[config.mk]
export PLATFORM = ihp-sg13g2
export DESIGN_NAME = regfile_sequencer
export DESIGN_NICKNAME = d
export VERILOG_FILES = /design/src/rtl/regfile_sequencer.sv
export SDC_FILE = /design/constraint.sdc
export NUM_CORES = 1
export LEC_CHECK = 0
export BUFFER_PORTS_ARGS = -buffer_cell sg13g2_buf_2
export CORE_MARGIN = 30
export CORE_UTILIZATION = 45
export CTS_CLUSTER_SIZE = 5
export DETAILED_ROUTE_END_ITERATION = 8
export PLACE_DENSITY = 0.74
export SLEW_MARGIN = 20
export SYNTH_ARGS = -nofsm -noshare
export SYNTH_HDL_FRONTEND = slang
export SYNTH_SLANG_ARGS = --single-unit
[constraint.sdc]
create_clock -name CLK -period 3.25 [get_ports CLK]
set_input_delay 0.8125 -clock CLK [delete_from_list [all_inputs] [get_ports CLK]]
set_output_delay 0.8125 -clock CLK [all_outputs]
set_load 0.01 [all_outputs]
[src/rtl/regfile_sequencer.sv]
// regfile_sequencer: expands one register-transfer command at a time into
// register-file strobe/select cycles, and sequences the ALU handshake.
//
// Ports:
//   CLK, RST                    clock (rising edge), async active-high reset
//   CMD_VALID / CMD_READY       command handshake; CMD_READY only in idle
//   CMD_OP, CMD_SRC, CMD_SRC2,  opcode (0 NOP, 1 MOV, 2 ALU, 3 INC, 4 AXFER,
//   CMD_DST                     5 SWAP, 6-7 reserved) and register indices
//   ALU_GO / ALU_DONE / ALU_OE  ALU start pulse, result valid, result drive
//   DONE / ERR / BUSY           completion pulses and busy status
//   *_bar, ADDR_INC             register-file strobes (active-low / high)
//   *_SEL                       register-file selects, held while idle
//
// All outputs are registered: the comb block computes the outputs of the
// next cycle, so the first control cycle directly follows acceptance.
module regfile_sequencer #(
  parameter int unsigned SCRATCH_REG = 7,
  parameter int unsigned ALU_TIMEOUT = 15
) (
  input  logic       CLK,
  input  logic       RST,
  input  logic       CMD_VALID,
  output logic       CMD_READY,
  input  logic [2:0] CMD_OP,
  input  logic [2:0] CMD_SRC,
  input  logic [2:0] CMD_SRC2,
  input  logic [2:0] CMD_DST,
  output logic       ALU_GO,
  input  logic       ALU_DONE,
  output logic       ALU_OE,
  output logic       DONE,
  output logic       ERR,
  output logic       BUSY,
  output logic       MAIN_ASSERT_bar,
  output logic       MAIN_LOAD_bar,
  output logic       LHS_ASSERT_bar,
  output logic       RHS_ASSERT_bar,
  output logic       ADDR_ASSERT_bar,
  output logic       ADDR_LOAD_bar,
  output logic       ADDR_INC,
  output logic [2:0] MAIN_ASSERT_SEL,
  output logic [2:0] MAIN_LOAD_SEL,
  output logic [2:0] LHS_ASSERT_SEL,
  output logic [2:0] RHS_ASSERT_SEL,
  output logic [2:0] ADDR_ASSERT_SEL,
  output logic [2:0] ADDR_LOAD_SEL,
  output logic [2:0] ADDR_INC_SEL
);

  localparam logic [2:0] ScratchIdx = 3'(SCRATCH_REG);
  localparam logic [7:0] TimeoutCnt = 8'(ALU_TIMEOUT);

  localparam logic [2:0] OpNop   = 3'd0;
  localparam logic [2:0] OpMov   = 3'd1;
  localparam logic [2:0] OpAlu   = 3'd2;
  localparam logic [2:0] OpInc   = 3'd3;
  localparam logic [2:0] OpAxfer = 3'd4;
  localparam logic [2:0] OpSwap  = 3'd5;

  // StLast is the single DONE/ERR cycle shared by every command.
  typedef enum logic [2:0] {StIdle, StSwap1, StSwap2, StAlu1, StAluWait, StLast} state_e;

  typedef struct packed {
    logic       ready;
    logic       busy;
    logic       done;
    logic       err;
    logic       alu_go;
    logic       alu_oe;
    logic       main_assert_n;
    logic       main_load_n;
    logic       lhs_assert_n;
    logic       rhs_assert_n;
    logic       addr_assert_n;
    logic       addr_load_n;
    logic       addr_inc;
    logic [2:0] main_assert_sel;
    logic [2:0] main_load_sel;
    logic [2:0] lhs_assert_sel;
    logic [2:0] rhs_assert_sel;
    logic [2:0] addr_assert_sel;
    logic [2:0] addr_load_sel;
    logic [2:0] addr_inc_sel;
  } ctrl_t;

  localparam ctrl_t CtrlReset = '{
    ready: 1'b1, busy: 1'b0, done: 1'b0, err: 1'b0, alu_go: 1'b0, alu_oe: 1'b0,
    main_assert_n: 1'b1, main_load_n: 1'b1, lhs_assert_n: 1'b1, rhs_assert_n: 1'b1,
    addr_assert_n: 1'b1, addr_load_n: 1'b1, addr_inc: 1'b0,
    main_assert_sel: 3'd0, main_load_sel: 3'd0, lhs_assert_sel: 3'd0,
    rhs_assert_sel: 3'd0, addr_assert_sel: 3'd0, addr_load_sel: 3'd0, addr_inc_sel: 3'd0
  };

  state_e     state_q, state_d;
  ctrl_t      ctrl_q, ctrl_d;
  logic [7:0] cnt_q, cnt_d;
  logic [2:0] src_q, src_d;
  logic [2:0] dst_q, dst_d;
  logic       swap_bad;

  assign swap_bad = (CMD_SRC == CMD_DST) || (CMD_SRC == ScratchIdx) || (CMD_DST == ScratchIdx);

  always_comb begin
    state_d = state_q;
    cnt_d   = '0;
    src_d   = src_q;
    dst_d   = dst_q;
    // Selects hold by default; strobes and pulses fall back to inactive.
    ctrl_d               = ctrl_q;
    ctrl_d.done          = 1'b0;
    ctrl_d.err           = 1'b0;
    ctrl_d.alu_go        = 1'b0;
    ctrl_d.alu_oe        = 1'b0;
    ctrl_d.main_assert_n = 1'b1;
    ctrl_d.main_load_n   = 1'b1;
    ctrl_d.lhs_assert_n  = 1'b1;
    ctrl_d.rhs_assert_n  = 1'b1;
    ctrl_d.addr_assert_n = 1'b1;
    ctrl_d.addr_load_n   = 1'b1;
    ctrl_d.addr_inc      = 1'b0;

    case (state_q)
      StIdle: begin
        if (CMD_VALID && ctrl_q.ready) begin
          src_d   = CMD_SRC;
          dst_d   = CMD_DST;
          state_d = StLast;
          case (CMD_OP)
            OpNop: ctrl_d.done = 1'b1;
            OpMov: begin
              ctrl_d.main_assert_n   = 1'b0;
              ctrl_d.main_assert_sel = CMD_SRC;
              ctrl_d.main_load_n     = 1'b0;
              ctrl_d.main_load_sel   = CMD_DST;
              ctrl_d.done            = 1'b1;
            end
            OpAlu: begin
              ctrl_d.lhs_assert_n   = 1'b0;
              ctrl_d.lhs_assert_sel = CMD_SRC;
              ctrl_d.rhs_assert_n   = 1'b0;
              ctrl_d.rhs_assert_sel = CMD_SRC2;
              ctrl_d.alu_go         = 1'b1;
              state_d               = StAlu1;
            end
            OpInc: begin
              ctrl_d.addr_inc     = 1'b1;
              ctrl_d.addr_inc_sel = CMD_DST;
              ctrl_d.done         = 1'b1;
            end
            OpAxfer: begin
              ctrl_d.addr_assert_n   = 1'b0;
              ctrl_d.addr_assert_sel = CMD_SRC;
              ctrl_d.addr_load_n     = 1'b0;
              ctrl_d.addr_load_sel   = CMD_DST;
              ctrl_d.done            = 1'b1;
            end
            OpSwap: begin
              if (swap_bad) begin
                ctrl_d.err = 1'b1;
              end else begin
                ctrl_d.main_assert_n   = 1'b0;
                ctrl_d.main_assert_sel = CMD_SRC;
                ctrl_d.main_load_n     = 1'b0;
                ctrl_d.main_load_sel   = ScratchIdx;
                state_d                = StSwap1;
              end
            end
            default: ctrl_d.err = 1'b1;
          endcase
        end
      end
      StSwap1: begin
        ctrl_d.main_assert_n   = 1'b0;
        ctrl_d.main_assert_sel = dst_q;
        ctrl_d.main_load_n     = 1'b0;
        ctrl_d.main_load_sel   = src_q;
        state_d                = StSwap2;
      end
      StSwap2: begin
        ctrl_d.main_assert_n   = 1'b0;
        ctrl_d.main_assert_sel = ScratchIdx;
        ctrl_d.main_load_n     = 1'b0;
        ctrl_d.main_load_sel   = dst_q;
        ctrl_d.done            = 1'b1;
        state_d                = StLast;
      end
      StAlu1: begin
        // ALU_DONE is deliberately not looked at during the GO cycle.
        ctrl_d.lhs_assert_n = 1'b0;
        ctrl_d.rhs_assert_n = 1'b0;
        state_d             = StAluWait;
      end
      StAluWait: begin
        cnt_d = cnt_q + 8'd1;
        if (ALU_DONE) begin
          cnt_d                = '0;
          ctrl_d.main_load_n   = 1'b0;
          ctrl_d.main_load_sel = dst_q;
          ctrl_d.alu_oe        = 1'b1;
          ctrl_d.done          = 1'b1;
          state_d              = StLast;
        end else if (cnt_d == TimeoutCnt) begin
          cnt_d      = '0;
          ctrl_d.err = 1'b1;
          state_d    = StLast;
        end else begin
          ctrl_d.lhs_assert_n = 1'b0;
          ctrl_d.rhs_assert_n = 1'b0;
        end
      end
      StLast:  state_d = StIdle;
      default: state_d = StIdle;
    endcase

    ctrl_d.ready = (state_d == StIdle);
    ctrl_d.busy  = (state_d != StIdle);
  end

  always_ff @(posedge CLK or posedge RST) begin
    if (RST) begin
      state_q <= StIdle;
      ctrl_q  <= CtrlReset;
      cnt_q   <= '0;
      src_q   <= '0;
      dst_q   <= '0;
    end else begin
      state_q <= state_d;
      ctrl_q  <= ctrl_d;
      cnt_q   <= cnt_d;
      src_q   <= src_d;
      dst_q   <= dst_d;
    end
  end

  assign CMD_READY       = ctrl_q.ready;
  assign BUSY            = ctrl_q.busy;
  assign DONE            = ctrl_q.done;
  assign ERR             = ctrl_q.err;
  assign ALU_GO          = ctrl_q.alu_go;
  assign ALU_OE          = ctrl_q.alu_oe;
  assign MAIN_ASSERT_bar = ctrl_q.main_assert_n;
  assign MAIN_LOAD_bar   = ctrl_q.main_load_n;
  assign LHS_ASSERT_bar  = ctrl_q.lhs_assert_n;
  assign RHS_ASSERT_bar  = ctrl_q.rhs_assert_n;
  assign ADDR_ASSERT_bar = ctrl_q.addr_assert_n;
  assign ADDR_LOAD_bar   = ctrl_q.addr_load_n;
  assign ADDR_INC        = ctrl_q.addr_inc;
  assign MAIN_ASSERT_SEL = ctrl_q.main_assert_sel;
  assign MAIN_LOAD_SEL   = ctrl_q.main_load_sel;
  assign LHS_ASSERT_SEL  = ctrl_q.lhs_assert_sel;
  assign RHS_ASSERT_SEL  = ctrl_q.rhs_assert_sel;
  assign ADDR_ASSERT_SEL = ctrl_q.addr_assert_sel;
  assign ADDR_LOAD_SEL   = ctrl_q.addr_load_sel;
  assign ADDR_INC_SEL    = ctrl_q.addr_inc_sel;

endmodule

## After elaboration in Yosys (flattened, before gate mapping)

Cells that the tools add are included.

| operators by class | value |
|---|---|
| reductions and logical operators | 18 |
| equal/unequal tests | 17 |
| add/sub/neg operators | 1 |
| mux-type cells | 42 |

Operators by type and width:

| cell | count |
|---|---|
| 28-bit 2-to-1 mux | 1 |
| 3-bit 2-to-1 mux | 8 |
| 8-bit 2-to-1 mux | 3 |
| 6-bit 2-to-1 mux | 3 |
| 3-bit equality test, second input constant | 5 |
| 3-bit case mux with 5 select lines | 1 |
| 3-bit by 2-bit equality test with 1-bit output, second input constant | 4 |
| 3-bit case mux with 4 select lines | 1 |
| 6-bit case mux with 2 select lines | 1 |
| 1-bit 2-to-1 mux | 10 |
| 2-bit 2-to-1 mux | 5 |
| 3-bit logical NOT | 3 |
| 3-bit case mux with 3 select lines | 1 |
| 3-bit AND reduction | 3 |
| 8-bit by 1-bit adder with 8-bit output, second input constant | 1 |
| 8-bit by 4-bit equality test with 1-bit output, second input constant | 1 |
| 3-bit by 1-bit equality test with 1-bit output, second input constant | 2 |
| 3-bit inequality test, second input constant | 2 |
| 1-bit case mux with 2 select lines | 3 |
| 1-bit case mux with 3 select lines | 2 |
| 2-bit case mux with 3 select lines | 1 |
| 3-bit case mux with 2 select lines | 1 |
| 3-bit nonzero test | 2 |
| 5-bit AND reduction | 1 |
| other kinds (11) | 13 |

| storage, ports and cells | value |
|---|---|
| input port bits | 16 |
| flip-flop bits (word level) | 51 |
| output and inout bits | 34 |
| logic and storage cells | 102 |

## Depth between registers and ports, before layout

Gate-level depths: netlist of run 1.

| logic depth | value |
|---|---|
| depth in word-level cells | 8 |
| depth in mapped cells | 7 |
| depth with buffers taken out | 5 |

## Worst setup path after synthesis of run 1

Ideal clock, no wire load.

| timing | value |
|---|---|
| path kind | input to register |
| start point | input port CMD_OP[0] |
| end point | register ctrl_q, in the netlist MAIN_ASSERT_SEL[0] |
| data arrival time | 1.660 ns |
| setup time | 0.122 ns |
| setup slack | 1.469 ns |
| data required time | 3.128 ns |
| path buffers | 1 |
| cell stages on the path | 6 |
| cells stage by stage | buf_1 -> nand2b_1 -> nor3_2 -> nand4_1 -> o21ai_1 -> mux2_1 |

| between the ends | value |
|---|---|
| word-level cells in the longest chain between the ends | 4 |
| elaborated cells on any way between the ends | 8 |
| classes of those cells | eq/ne (4); mux (3); reduce/logical (1) |

RTL lines:

| what | RTL line | text |
|---|---|---|
| start, declared | 24 | `input logic [2:0] CMD_OP,` |
| 3-bit equality test or 3-bit by 1-bit equality test with 1-bit output (tied branches) | 128 | `case (CMD_OP)` |
| 6-bit case mux with 2 select lines | 128 |  |
| 28-bit 2-to-1 mux | 124 | `if (CMD_VALID && ctrl_q.ready) begin` |
| 3-bit case mux with 3 select lines | 122 | `case (state_q)` |
| end signal, assigned | 222 | `ctrl_q <= CtrlReset;` |
| end signal, assigned | 228 | `ctrl_q <= ctrl_d;` |
| end, declared | 95 | `ctrl_t ctrl_q, ctrl_d;` |

Several ways; a longest one is shown, not always the timed one. The select of a mux whose other input is x is not followed.
A chain may end at the register's enable or synchronous reset.

## Worst setup path after layout of run 1

| timing | value |
|---|---|
| start point | input port CMD_SRC[2] |
| end point | register ctrl_q, in the netlist MAIN_ASSERT_SEL[1] |

| between the ends | value |
|---|---|
| word-level cells in the longest chain between the ends | 5 |
| elaborated cells on any way between the ends | 6 |
| classes of those cells | eq/ne (3); reduce/logical (3) |

RTL lines:

| what | RTL line | text |
|---|---|---|
| start, declared | 25 | `input logic [2:0] CMD_SRC,` |
| 3-bit equality test | 101 | `assign swap_bad = (CMD_SRC == CMD_DST) \|\| (CMD_SRC == ScratchIdx) \|\| (CMD_DST == ScratchIdx);` |
| 1-bit logical OR * (2 in series) | 101 |  |
| 3-bit inequality test (no line) * | -- |  |
| 4-bit AND reduction (no line) * | -- |  |

Every way passes the cells marked *; elsewhere a longest branch is shown, timed or not.

==> results of run 1 <==
[cells by family after synthesis]
| group | after synthesis | synth area share (%) |
|---|---|---|
| mux | 23 | 9.48 |
| flops | 49 | 54.5 |
| buf+inv | 26 | 4.37 |
| xor+xnor | 9 | 2.97 |
| compound gates | 43 | 9.89 |
| simple gates | 87 | 18.8 |
[flip-flops by register name, indices dropped and copies added, names as in the netlist, 3 cells and up]
name and cells:
RHS_ASSERT_SEL 3, MAIN_ASSERT_SEL 3, cnt_q 8, LHS_ASSERT_SEL 3, state_q 3, src_q 3, dst_q 3, ADDR_INC_SEL 3
MAIN_LOAD_SEL 3, ADDR_LOAD_SEL 3, ADDR_ASSERT_SEL 3
[report_power, final]
group	switching (mW)	internal, mW
Sequential	0.0929	1.13
Clock	0.128	0.108
Combinational	0.320	0.306
Total	0.541	1.54
[area by class of cell]
type	count	area, µm²
repair buffers	65	561
inverters	13	70.8
fillers	537	4660
clock inverters	7	38.1
flip-flops and latches	49	2400
clock buffers	9	131
multi-input cells	162	1810
[synthesized netlist by cell type]
| library cell | number | area share [%] |
|---|---|---|
| buf_8 | 1 | 0.54 |
| and3_1 | 3 | 0.87 |
| dfrbpq_1 | 49 | 55 |
| nand2b_1 | 7 | 1.4 |
| nand3_1 | 6 | 1.2 |
| nor3_2 | 3 | 1.1 |
| or3_1 | 1 | 0.29 |
| a21oi_1 | 10 | 2.1 |
| xor2_1 | 7 | 2.3 |
| inv_1 | 13 | 1.6 |
| or2_1 | 1 | 0.21 |
| mux2_1 | 23 | 9.5 |
| a22oi_1 | 7 | 1.7 |
| nand3b_1 | 7 | 2.0 |
| nor2b_1 | 5 | 1.0 |
| buf_2 | 2 | 0.41 |
| and4_1 | 1 | 0.33 |
| a221oi_1 | 4 | 1.3 |
| nand2_2 | 1 | 0.25 |
| o21ai_1 | 19 | 3.9 |
| nor4_1 | 2 | 0.49 |
| buf_1 | 9 | 1.5 |
| a21o_1 | 3 | 0.87 |
| nor4_2 | 1 | 0.49 |
| xnor2_1 | 2 | 0.66 |
| buf_4 | 1 | 0.33 |
| nor2_1 | 22 | 3.6 |
| nor3_1 | 6 | 1.2 |
| nand2_1 | 10 | 1.6 |
| nand4_1 | 5 | 1.2 |
| and2_1 | 6 | 1.2 |
[path summary, 6_finish.rpt]
path / start / endpoint / slack [ps] / cells past startpoint
setup / recovery: CMD_SRC[2] / MAIN_ASSERT_SEL[1] / 1470 / 7
setup reg to reg: state_q[0] / MAIN_ASSERT_SEL[1] / 1790 / 6
max in group asynchronous: RST / ADDR_LOAD_SEL[2] / 1790 / 4
min in group asynchronous: RST / ADDR_ASSERT_SEL[0] / 920 / 2
hold reg to reg: MAIN_LOAD_SEL[2] / MAIN_LOAD_SEL[2] / 310 / 2
hold / removal: MAIN_LOAD_SEL[2] / MAIN_LOAD_SEL[2] / 310 / 2
[metrics by stage]
step | std cells | power, mW | instance area (µm²)
2_1_floorplan | 237 | 1.63 | 4400
3_3_place_gp | 289 | 1.85 | 4840
3_5_place_dp | 289 | 1.87 | 4840
4_1_cts | 305 | 2.10 | 5010
5_1_grt | 305 | 2.20 | 5010
6_report | 305 | 2.08 | 5010
[critical path: cells and delay by family]
family          cells  cell delay, ps
mux                 1             210
buf+inv             2             190
simple gates        2             260
compound gates      2             410
[per-layer routing]
layer | track usage, % | vias to the layer above
Metal5 | 0 | -
Metal2 | 10.1 | 864
Metal4 | 0 | 0
Metal1 | - | 995
Metal3 | 8.37 | 35
==> metrics.txt, run 1 <==
outcome=complete, no violations; final RePlAce weighted congestion=0.520; Seq/Total Area, Yosys=54.5%; Synth cell types=31; Slew HR=84.3%; DR WL Metal3=4.29 mm; worst-margin pin slew=394 ps; setup slack after layout=1470 ps; remaining antenna violation count after routing=0; HPWL Detailed=6.81 mm; Yosys Warn Count=1; max_cap viols=0; H-tree lvl count=3; CP endpoint kind=flip-flop; Die ar.=25200 µm²; Finished Core Util=51.8%; first-pass GRT wire length=13.0 mm; CP Launch Type=input pin; ordered list of cells on the worst path=buf_2 > buf_1 > and2_1 > o21ai_1 > nand4_1 > o21ai_1 > mux2_1; routed wire length on Metal4=169 µm; Final setup violation count=0; initial core utilization=45.5%; latest clock arrival within the worst-skew pair=230 ps; drt pass-1 iters=4; share of layout cells above drive strength 1=20.7%; maximum clock rate=562 MHz; syn avg cell area=18.6 µm²; final hold slack=309 ps; Lkg Pwr=318 nW; Layout area overhead=13.8%; Netlist Area Pre-Place=4400 µm²; core box area=9670 µm²; num ports=50; CTS max path bufs=2; ant diodes=0; Yosys reg bits=49; Peak VDD IR=4.16 mV; I/O Buffers=49; gr ovfl total=0; Place WS=1240 ps; total wire length after detailed routing=8.50 mm; Worst-path clk slew=40 ps; Rows=26; Arr. time, crit path=1890 ps; aggregate negative setup slack=0 ps; die height=159 µm; CTS sink cnt=49; top sig layer=Metal4; setup repair bufs after CTS=0; post-layout net count=316; highest-count cells in the layout ignoring fill and taps=49 x dfrbpq_1, 49 x buf_2, 23 x mux2_1, 22 x nor2_1, 20 x inv_1; Slew Limit Fails=0; power density cells=416 nW/µm²; n_taps=0; worst endpoint required time=3360 ps; RSZ-0062 raised after global routing=false; Hold Vio Cnt, Final=0; Hold-fix buffers, CTS=0; most frequent CP cell=o21ai_1; DR DRC count=0; wire per inst=27.9 µm; initial antenna violation count=0; Clock Skew=6.74 ps; Final min period=1780 ps; Root Buffer=buf_4; DRT Metal2 WL=4.04 mm; largest net degree at the start of global routing=9; Max FO, Critical Path=7; Num CTS Buffers=9; die width=159 µm; Final Cycle Share=54.7%; slowest stage delay, CP=240 ps; Vias=1894; slowest CP cell=o21ai_1; GRT Util Overall=4.58%; CTS tree=done; Synth Net Count=253; Syn Inst Count=237; Hold Path Class=reg2reg; vias in the first global route=1994; drt via density=6.21; Setup CP Type=in2reg; # resized after CTS=0; starting DRC count in detailed routing=88; max-fanout violation count=0
Note: power is estimated with default switching activity, not from simulation.
==> inputs of run 2 (changes only) <==
--- a/config.mk
+++ b/config.mk
@@ -10,7 +10,7 @@
 export CORE_UTILIZATION = 45
 export CTS_CLUSTER_SIZE = 5
 export DETAILED_ROUTE_END_ITERATION = 8
-export PLACE_DENSITY = 0.74
+export PLACE_DENSITY = 0.77
 export SLEW_MARGIN = 20
 export SYNTH_ARGS = -nofsm -noshare
 export SYNTH_HDL_FRONTEND = slang
==> constraint.sdc (replaced) <==
create_clock -name CLK -period 1.5 [get_ports CLK]
set_input_delay 0.375 -clock CLK [delete_from_list [all_inputs] [get_ports CLK]]
set_output_delay 0.375 -clock CLK [all_outputs]
set_load 0.01 [all_outputs]
==> metrics.txt, run 2 (synthesis gave the netlist of run 1 again) <==
outcome=complete, no violations; Final Power=4.56 mW; setup repair bufs after CTS=0; num ports=50; Vias=1959; setup slack after layout=102 ps; max-fanout violation count=0; first-pass GRT wire length=13.9 mm; Max FO, Critical Path=8; CP endpoint kind=flip-flop; Root Buffer=buf_4; gr ovfl total=0; ant diodes=0; GRT Util Overall=4.84%; crit path buf inv count=0; Final setup violation count=0; highest-count cells in the layout ignoring fill and taps=51 x buf_2, 49 x dfrbpq_1, 23 x mux2_1, 23 x buf_1, 22 x nor2_1; maximum clock rate=715 MHz; GR Metal2 Demand/Resource=11.9%; CTS sink cnt=49; Die ar.=25200 µm²; I/O Buffers=49; Hold Path Cell Cnt=2; Top Usage Layer GRT=Metal2; drt pass-1 iters=4; Num CTS Buffers=9; FF-to-FF End=MAIN_ASSERT_SEL[2]; Worst-path clk slew=50 ps; wire per inst=28.5 µm; Clock Skew=6.24 ps; Slew Limit Fails=0; starting DRC count in detailed routing=92; die height=159 µm; Final min period=1400 ps; Slew HR=88.4%; latest clock arrival within the worst-skew pair=230 ps; Metal4 Use GR=0%; Hold-fix buffers, CTS=0; die width=159 µm; post-layout net count=328; Hold Crit Start=MAIN_LOAD_SEL[1]; final RePlAce weighted congestion=0.521; GRT Metal3 Usage=7.89%; Pint=3.37 mW; core box area=9670 µm²; Lkg Pwr=306 nW; Peak VDD IR=5.36 mV; worst-margin pin slew=291 ps; Hold Path Class=reg2reg; n_taps=0; drt via density=6.18; HPWL Detailed=7.28 mm; Logic pwr share=30.9%; Setup CP Type=reg2reg; number of flip-flops in the largest register=8; R2R Path Start=state_q[2]; CTS tree=done; Place WS=-0.398 ps; slowest CP cell=o21ai_1; Layout area overhead=16.8%; Arr. time, crit path=1510 ps; Worst R2R Path Depth=5; CP Launch Type=flip-flop; vias in the first global route=2053; Worst path depth=5; worst endpoint required time=1610 ps; power density cells=887 nW/µm²; CTS max path bufs=2; max_cap viols=0; DR DRC count=0; # resized after CTS=0; ordered list of cells on the worst path=or3_1 > nor3_2 > nand4_1 > o21ai_1 > mux2_1; slowest stage delay, CP=280 ps; remaining antenna violation count after routing=0; net load switching power=1.19 mW; Clk network pwr share=11.4%; Worst Hold End=MAIN_LOAD_SEL[1]; initial antenna violation count=0; H-tree lvl count=3; Hold Vio Cnt, Final=0; Top reg by flops=cnt_q; share of layout cells above drive strength 1=21.5%; sequential share of power=57.6%; largest net degree at the start of global routing=9; R2R Setup Slk=100 ps; total wire length after detailed routing=9.02 mm; RSZ-0062 raised after global routing=false; Final Cycle Share=93.2%; most common cell after layout, fill and taps aside=buf_2; Rows=26; Sw Ratio=26.1%; initial core utilization=45.5%; CP top delay family=simple AND/OR/NAND/NOR gates
==> run 2: cell types whose count changed in the layout (fill, tap and decap cells not counted) <==
cell,previous run,this run
buf_1,16,23
buf_2,49,51
buf_8,0,2
buf_4,9,10
==> run 2: how the worst max path moves through the flow <==
stage,from,end,slack (ps)
6_report,state_q[2],MAIN_ASSERT_SEL[2],100
5_1_grt,state_q[2],MAIN_ASSERT_SEL[2],30
4_1_cts,state_q[2],MAIN_ASSERT_SEL[2],120
3_5_place_dp,CMD_DST[2],MAIN_ASSERT_SEL[0],-0.4
3_3_place_gp,CMD_DST[2],MAIN_ASSERT_SEL[1],70
2_1_floorplan,RST,ADDR_ASSERT_SEL[0],60
==> run 2: worst min-delay path: cells and delay by family, from the launching register on <==
family	cells	cell delay [ps]
AO/OA/AOI/OAI	2	90
flip-flops	1	200
==> run 2: power groups by stage <==
stage	Clock (mW)	Sequential, mW	Combinational, mW
floorplan	0	2.67	0.864
global placement	0	2.65	1.40
detailed placement	0	2.65	1.43
CTS	0.543	2.63	1.44
global route	0.589	2.67	1.55
finish	0.522	2.63	1.41
==> run 2: area by class of cell <==
type,count,area (µm²)
multi-input combinational,162,1810
inverter,13,70.8
timing repair buffer,77,691
clock buffer,9,131
sequential,49,2400
fill,561,4530
clock inverter,7,38.1
==> run 2: metal layers <==
| metal | vias up | wire length, µm |
|---|---|---|
| Metal1 | 1022 | - |
| Metal2 | 904 | 4910 |
| Metal3 | 33 | 3960 |
| Metal4 | 0 | 147 |
| Metal5 | - | 0 |
==> run 2: stage by stage <==
stage | std cells | utilization (%) | hold WS [ps] | area (µm²) | setup TNS (ps)
3_3_place_gp | 301 | 51.4 | 285 | 4970 | 0
5_1_grt | 317 | 53.2 | 318 | 5140 | 0
2_1_floorplan | 237 | - | 263 | 4400 | 0
6_report | 317 | 53.2 | 314 | 5140 | 0
3_5_place_dp | 301 | 51.4 | 302 | 4970 | -0.637
4_1_cts | 317 | 53.2 | 314 | 5140 | 0
==> inputs of run 3 (changes only) <==
--- a/config.mk
+++ b/config.mk
@@ -10,7 +10,7 @@
 export CORE_UTILIZATION = 45
 export CTS_CLUSTER_SIZE = 5
 export DETAILED_ROUTE_END_ITERATION = 8
-export PLACE_DENSITY = 0.77
+export PLACE_DENSITY = 0.74
 export SLEW_MARGIN = 20
 export SYNTH_ARGS = -nofsm -noshare
 export SYNTH_HDL_FRONTEND = slang
==> constraint.sdc (replaced) <==
create_clock -name CLK -period 1.35 [get_ports CLK]
set_input_delay 0.3375 -clock CLK [delete_from_list [all_inputs] [get_ports CLK]]
set_output_delay 0.3375 -clock CLK [all_outputs]
set_load 0.01 [all_outputs]
==> metrics.txt, run 3 (synthesis gave the netlist of run 1 again) <==
outcome=complete, no violations; Finished Cell Area=5200 µm²; aggregate negative setup slack=0 ps; share of layout cells above drive strength 1=20.6%; routed wire length on Metal4=198 µm; final std cells w/o fill=330; maximum clock rate=784 MHz; highest-count cells in the layout ignoring fill and taps=53 x buf_2, 49 x dfrbpq_1, 37 x buf_1, 23 x mux2_1, 22 x nor2_1; first-pass GRT wire length=13.3 mm; Hold Path Class=in2reg; die width=159 µm; ordered list of cells on the worst path=or3_1 > nor3_2 > nand4_1 > o21ai_1 > buf_1 > mux2_1; most common cell after layout, fill and taps aside=buf_2; Vias=2009; gr ovfl total=0; CTS max path bufs=2; setup repair bufs after CTS=0; max-fanout violation count=0; RSZ-0062 raised after global routing=false; slowest CP cell=dfrbpq_1; largest net degree at the start of global routing=9; die height=159 µm; max_cap viols=0; DR DRC count=0; Hold-fix buffers, CTS=0; Worst-path clk slew=50 ps; Arr. time, crit path=1390 ps; worst endpoint required time=1470 ps; power density cells=983 nW/µm²; Clock Skew=10.7 ps; drt via density=6.09; post-layout net count=341; Hold Path Cell Cnt=2; latest clock arrival within the worst-skew pair=240 ps; Inst Count DP=313; DR WL Metal3=4.33 mm; Final setup violation count=0; Root Buffer=buf_4; Num CTS Buffers=9; CTS tree=done; Peak VDD IR=6.42 mV; CTS sink cnt=49; Layout area overhead=18.1%; remaining antenna violation count after routing=0; Max FO, Critical Path=7; ant diodes=0; number of flip-flops in the largest register=8; Lkg Pwr=304 nW; R2R Setup Slk=70 ps; CP endpoint kind=flip-flop; worst-margin pin slew=284 ps; GRT Util Overall=4.66%; cell area after placement=5020 µm²; wire per inst=26.9 µm; Slew Limit Fails=0; Setup CP Type=reg2reg; Final Cycle Share=94.5%; n_taps=0; Top reg by flops=cnt_q; slowest stage delay, CP=230 ps; Hold Vio Cnt, Final=0; vias in the first global route=2025; DRT Metal2 WL=4.35 mm; drt pass-1 iters=4; initial core utilization=45.5%; Final min period=1280 ps; initial antenna violation count=0; Place WS=-0.0815 ps; core box area=9670 µm²; Worst R2R Path Depth=6; setup slack after layout=73.8 ps; total wire length after detailed routing=8.89 mm; H-tree lvl count=3; num ports=50; Final Power=5.11 mW; final RePlAce weighted congestion=0.526; I/O Buffers=49; starting DRC count in detailed routing=131; Rows=26; Die ar.=25200 µm²; CP Launch Type=flip-flop; # resized after CTS=0; HPWL Detailed=7.18 mm; Slew HR=88.7%
[run 3: changes by cell type in the layout (fill, tap and decap cells not counted)]
cell / change
buf_2: +2
buf_1: +14
inv_2: +1
inv_1: -1
buf_4: -1
buf_8: -2
[run 3: worst paths after layout]
path	endpoint	start
setup / recovery	MAIN_ASSERT_SEL[0]	state_q[2]
hold / removal	RHS_ASSERT_SEL[1]	CMD_SRC2[1]
setup reg to reg	MAIN_ASSERT_SEL[0]	state_q[2]
hold reg to reg	src_q[0]	src_q[0]
max in group asynchronous	cnt_q[1]	RST
min in group asynchronous	ADDR_LOAD_SEL[1]	RST
[run 3: final cells by class]
| class | count | area (µm²) |
|---|---|---|
| clock buffers | 9 | 131 |
| clock inverters | 7 | 38.1 |
| fillers | 548 | 4470 |
| inverters | 13 | 72.6 |
| multi-input cells | 162 | 1810 |
| flip-flops and latches | 49 | 2400 |
| repair buffers | 90 | 749 |
[run 3: per-layer routing]
| layer | vias up | part of all wire (%) | GRT usage, % |
|---|---|---|---|
| Metal2 | 913 | 49 | 10.6 |
| Metal5 | - | 0 | 0 |
| Metal4 | 0 | 2.2 | 0 |
| Metal1 | 1049 | - | - |
| Metal3 | 47 | 49 | 8.31 |
[run 3: report_power, final]
group	total (mW)	switching, mW	internal [mW]
clock network	0.586	0.324	0.261
registers	2.91	0.198	2.72
logic	1.61	0.817	0.794
[run 3: critical path: cells and delay by family, from the launching register on]
| kind | cells | cell delay, ps |
|---|---|---|
| simple gates | 3 | 460 |
| flops | 1 | 230 |
| mux | 1 | 170 |
| buf+inv | 1 | 150 |
| compound gates | 1 | 140 |
[run 3: through the flow]
stage                     hold slack, ps  util [%]
after floorplan                      263         -
after global placement               282      51.9
after detailed placement             283      51.9
after CTS                            289      53.7
after global routing                 284      53.8
final                                296      53.8
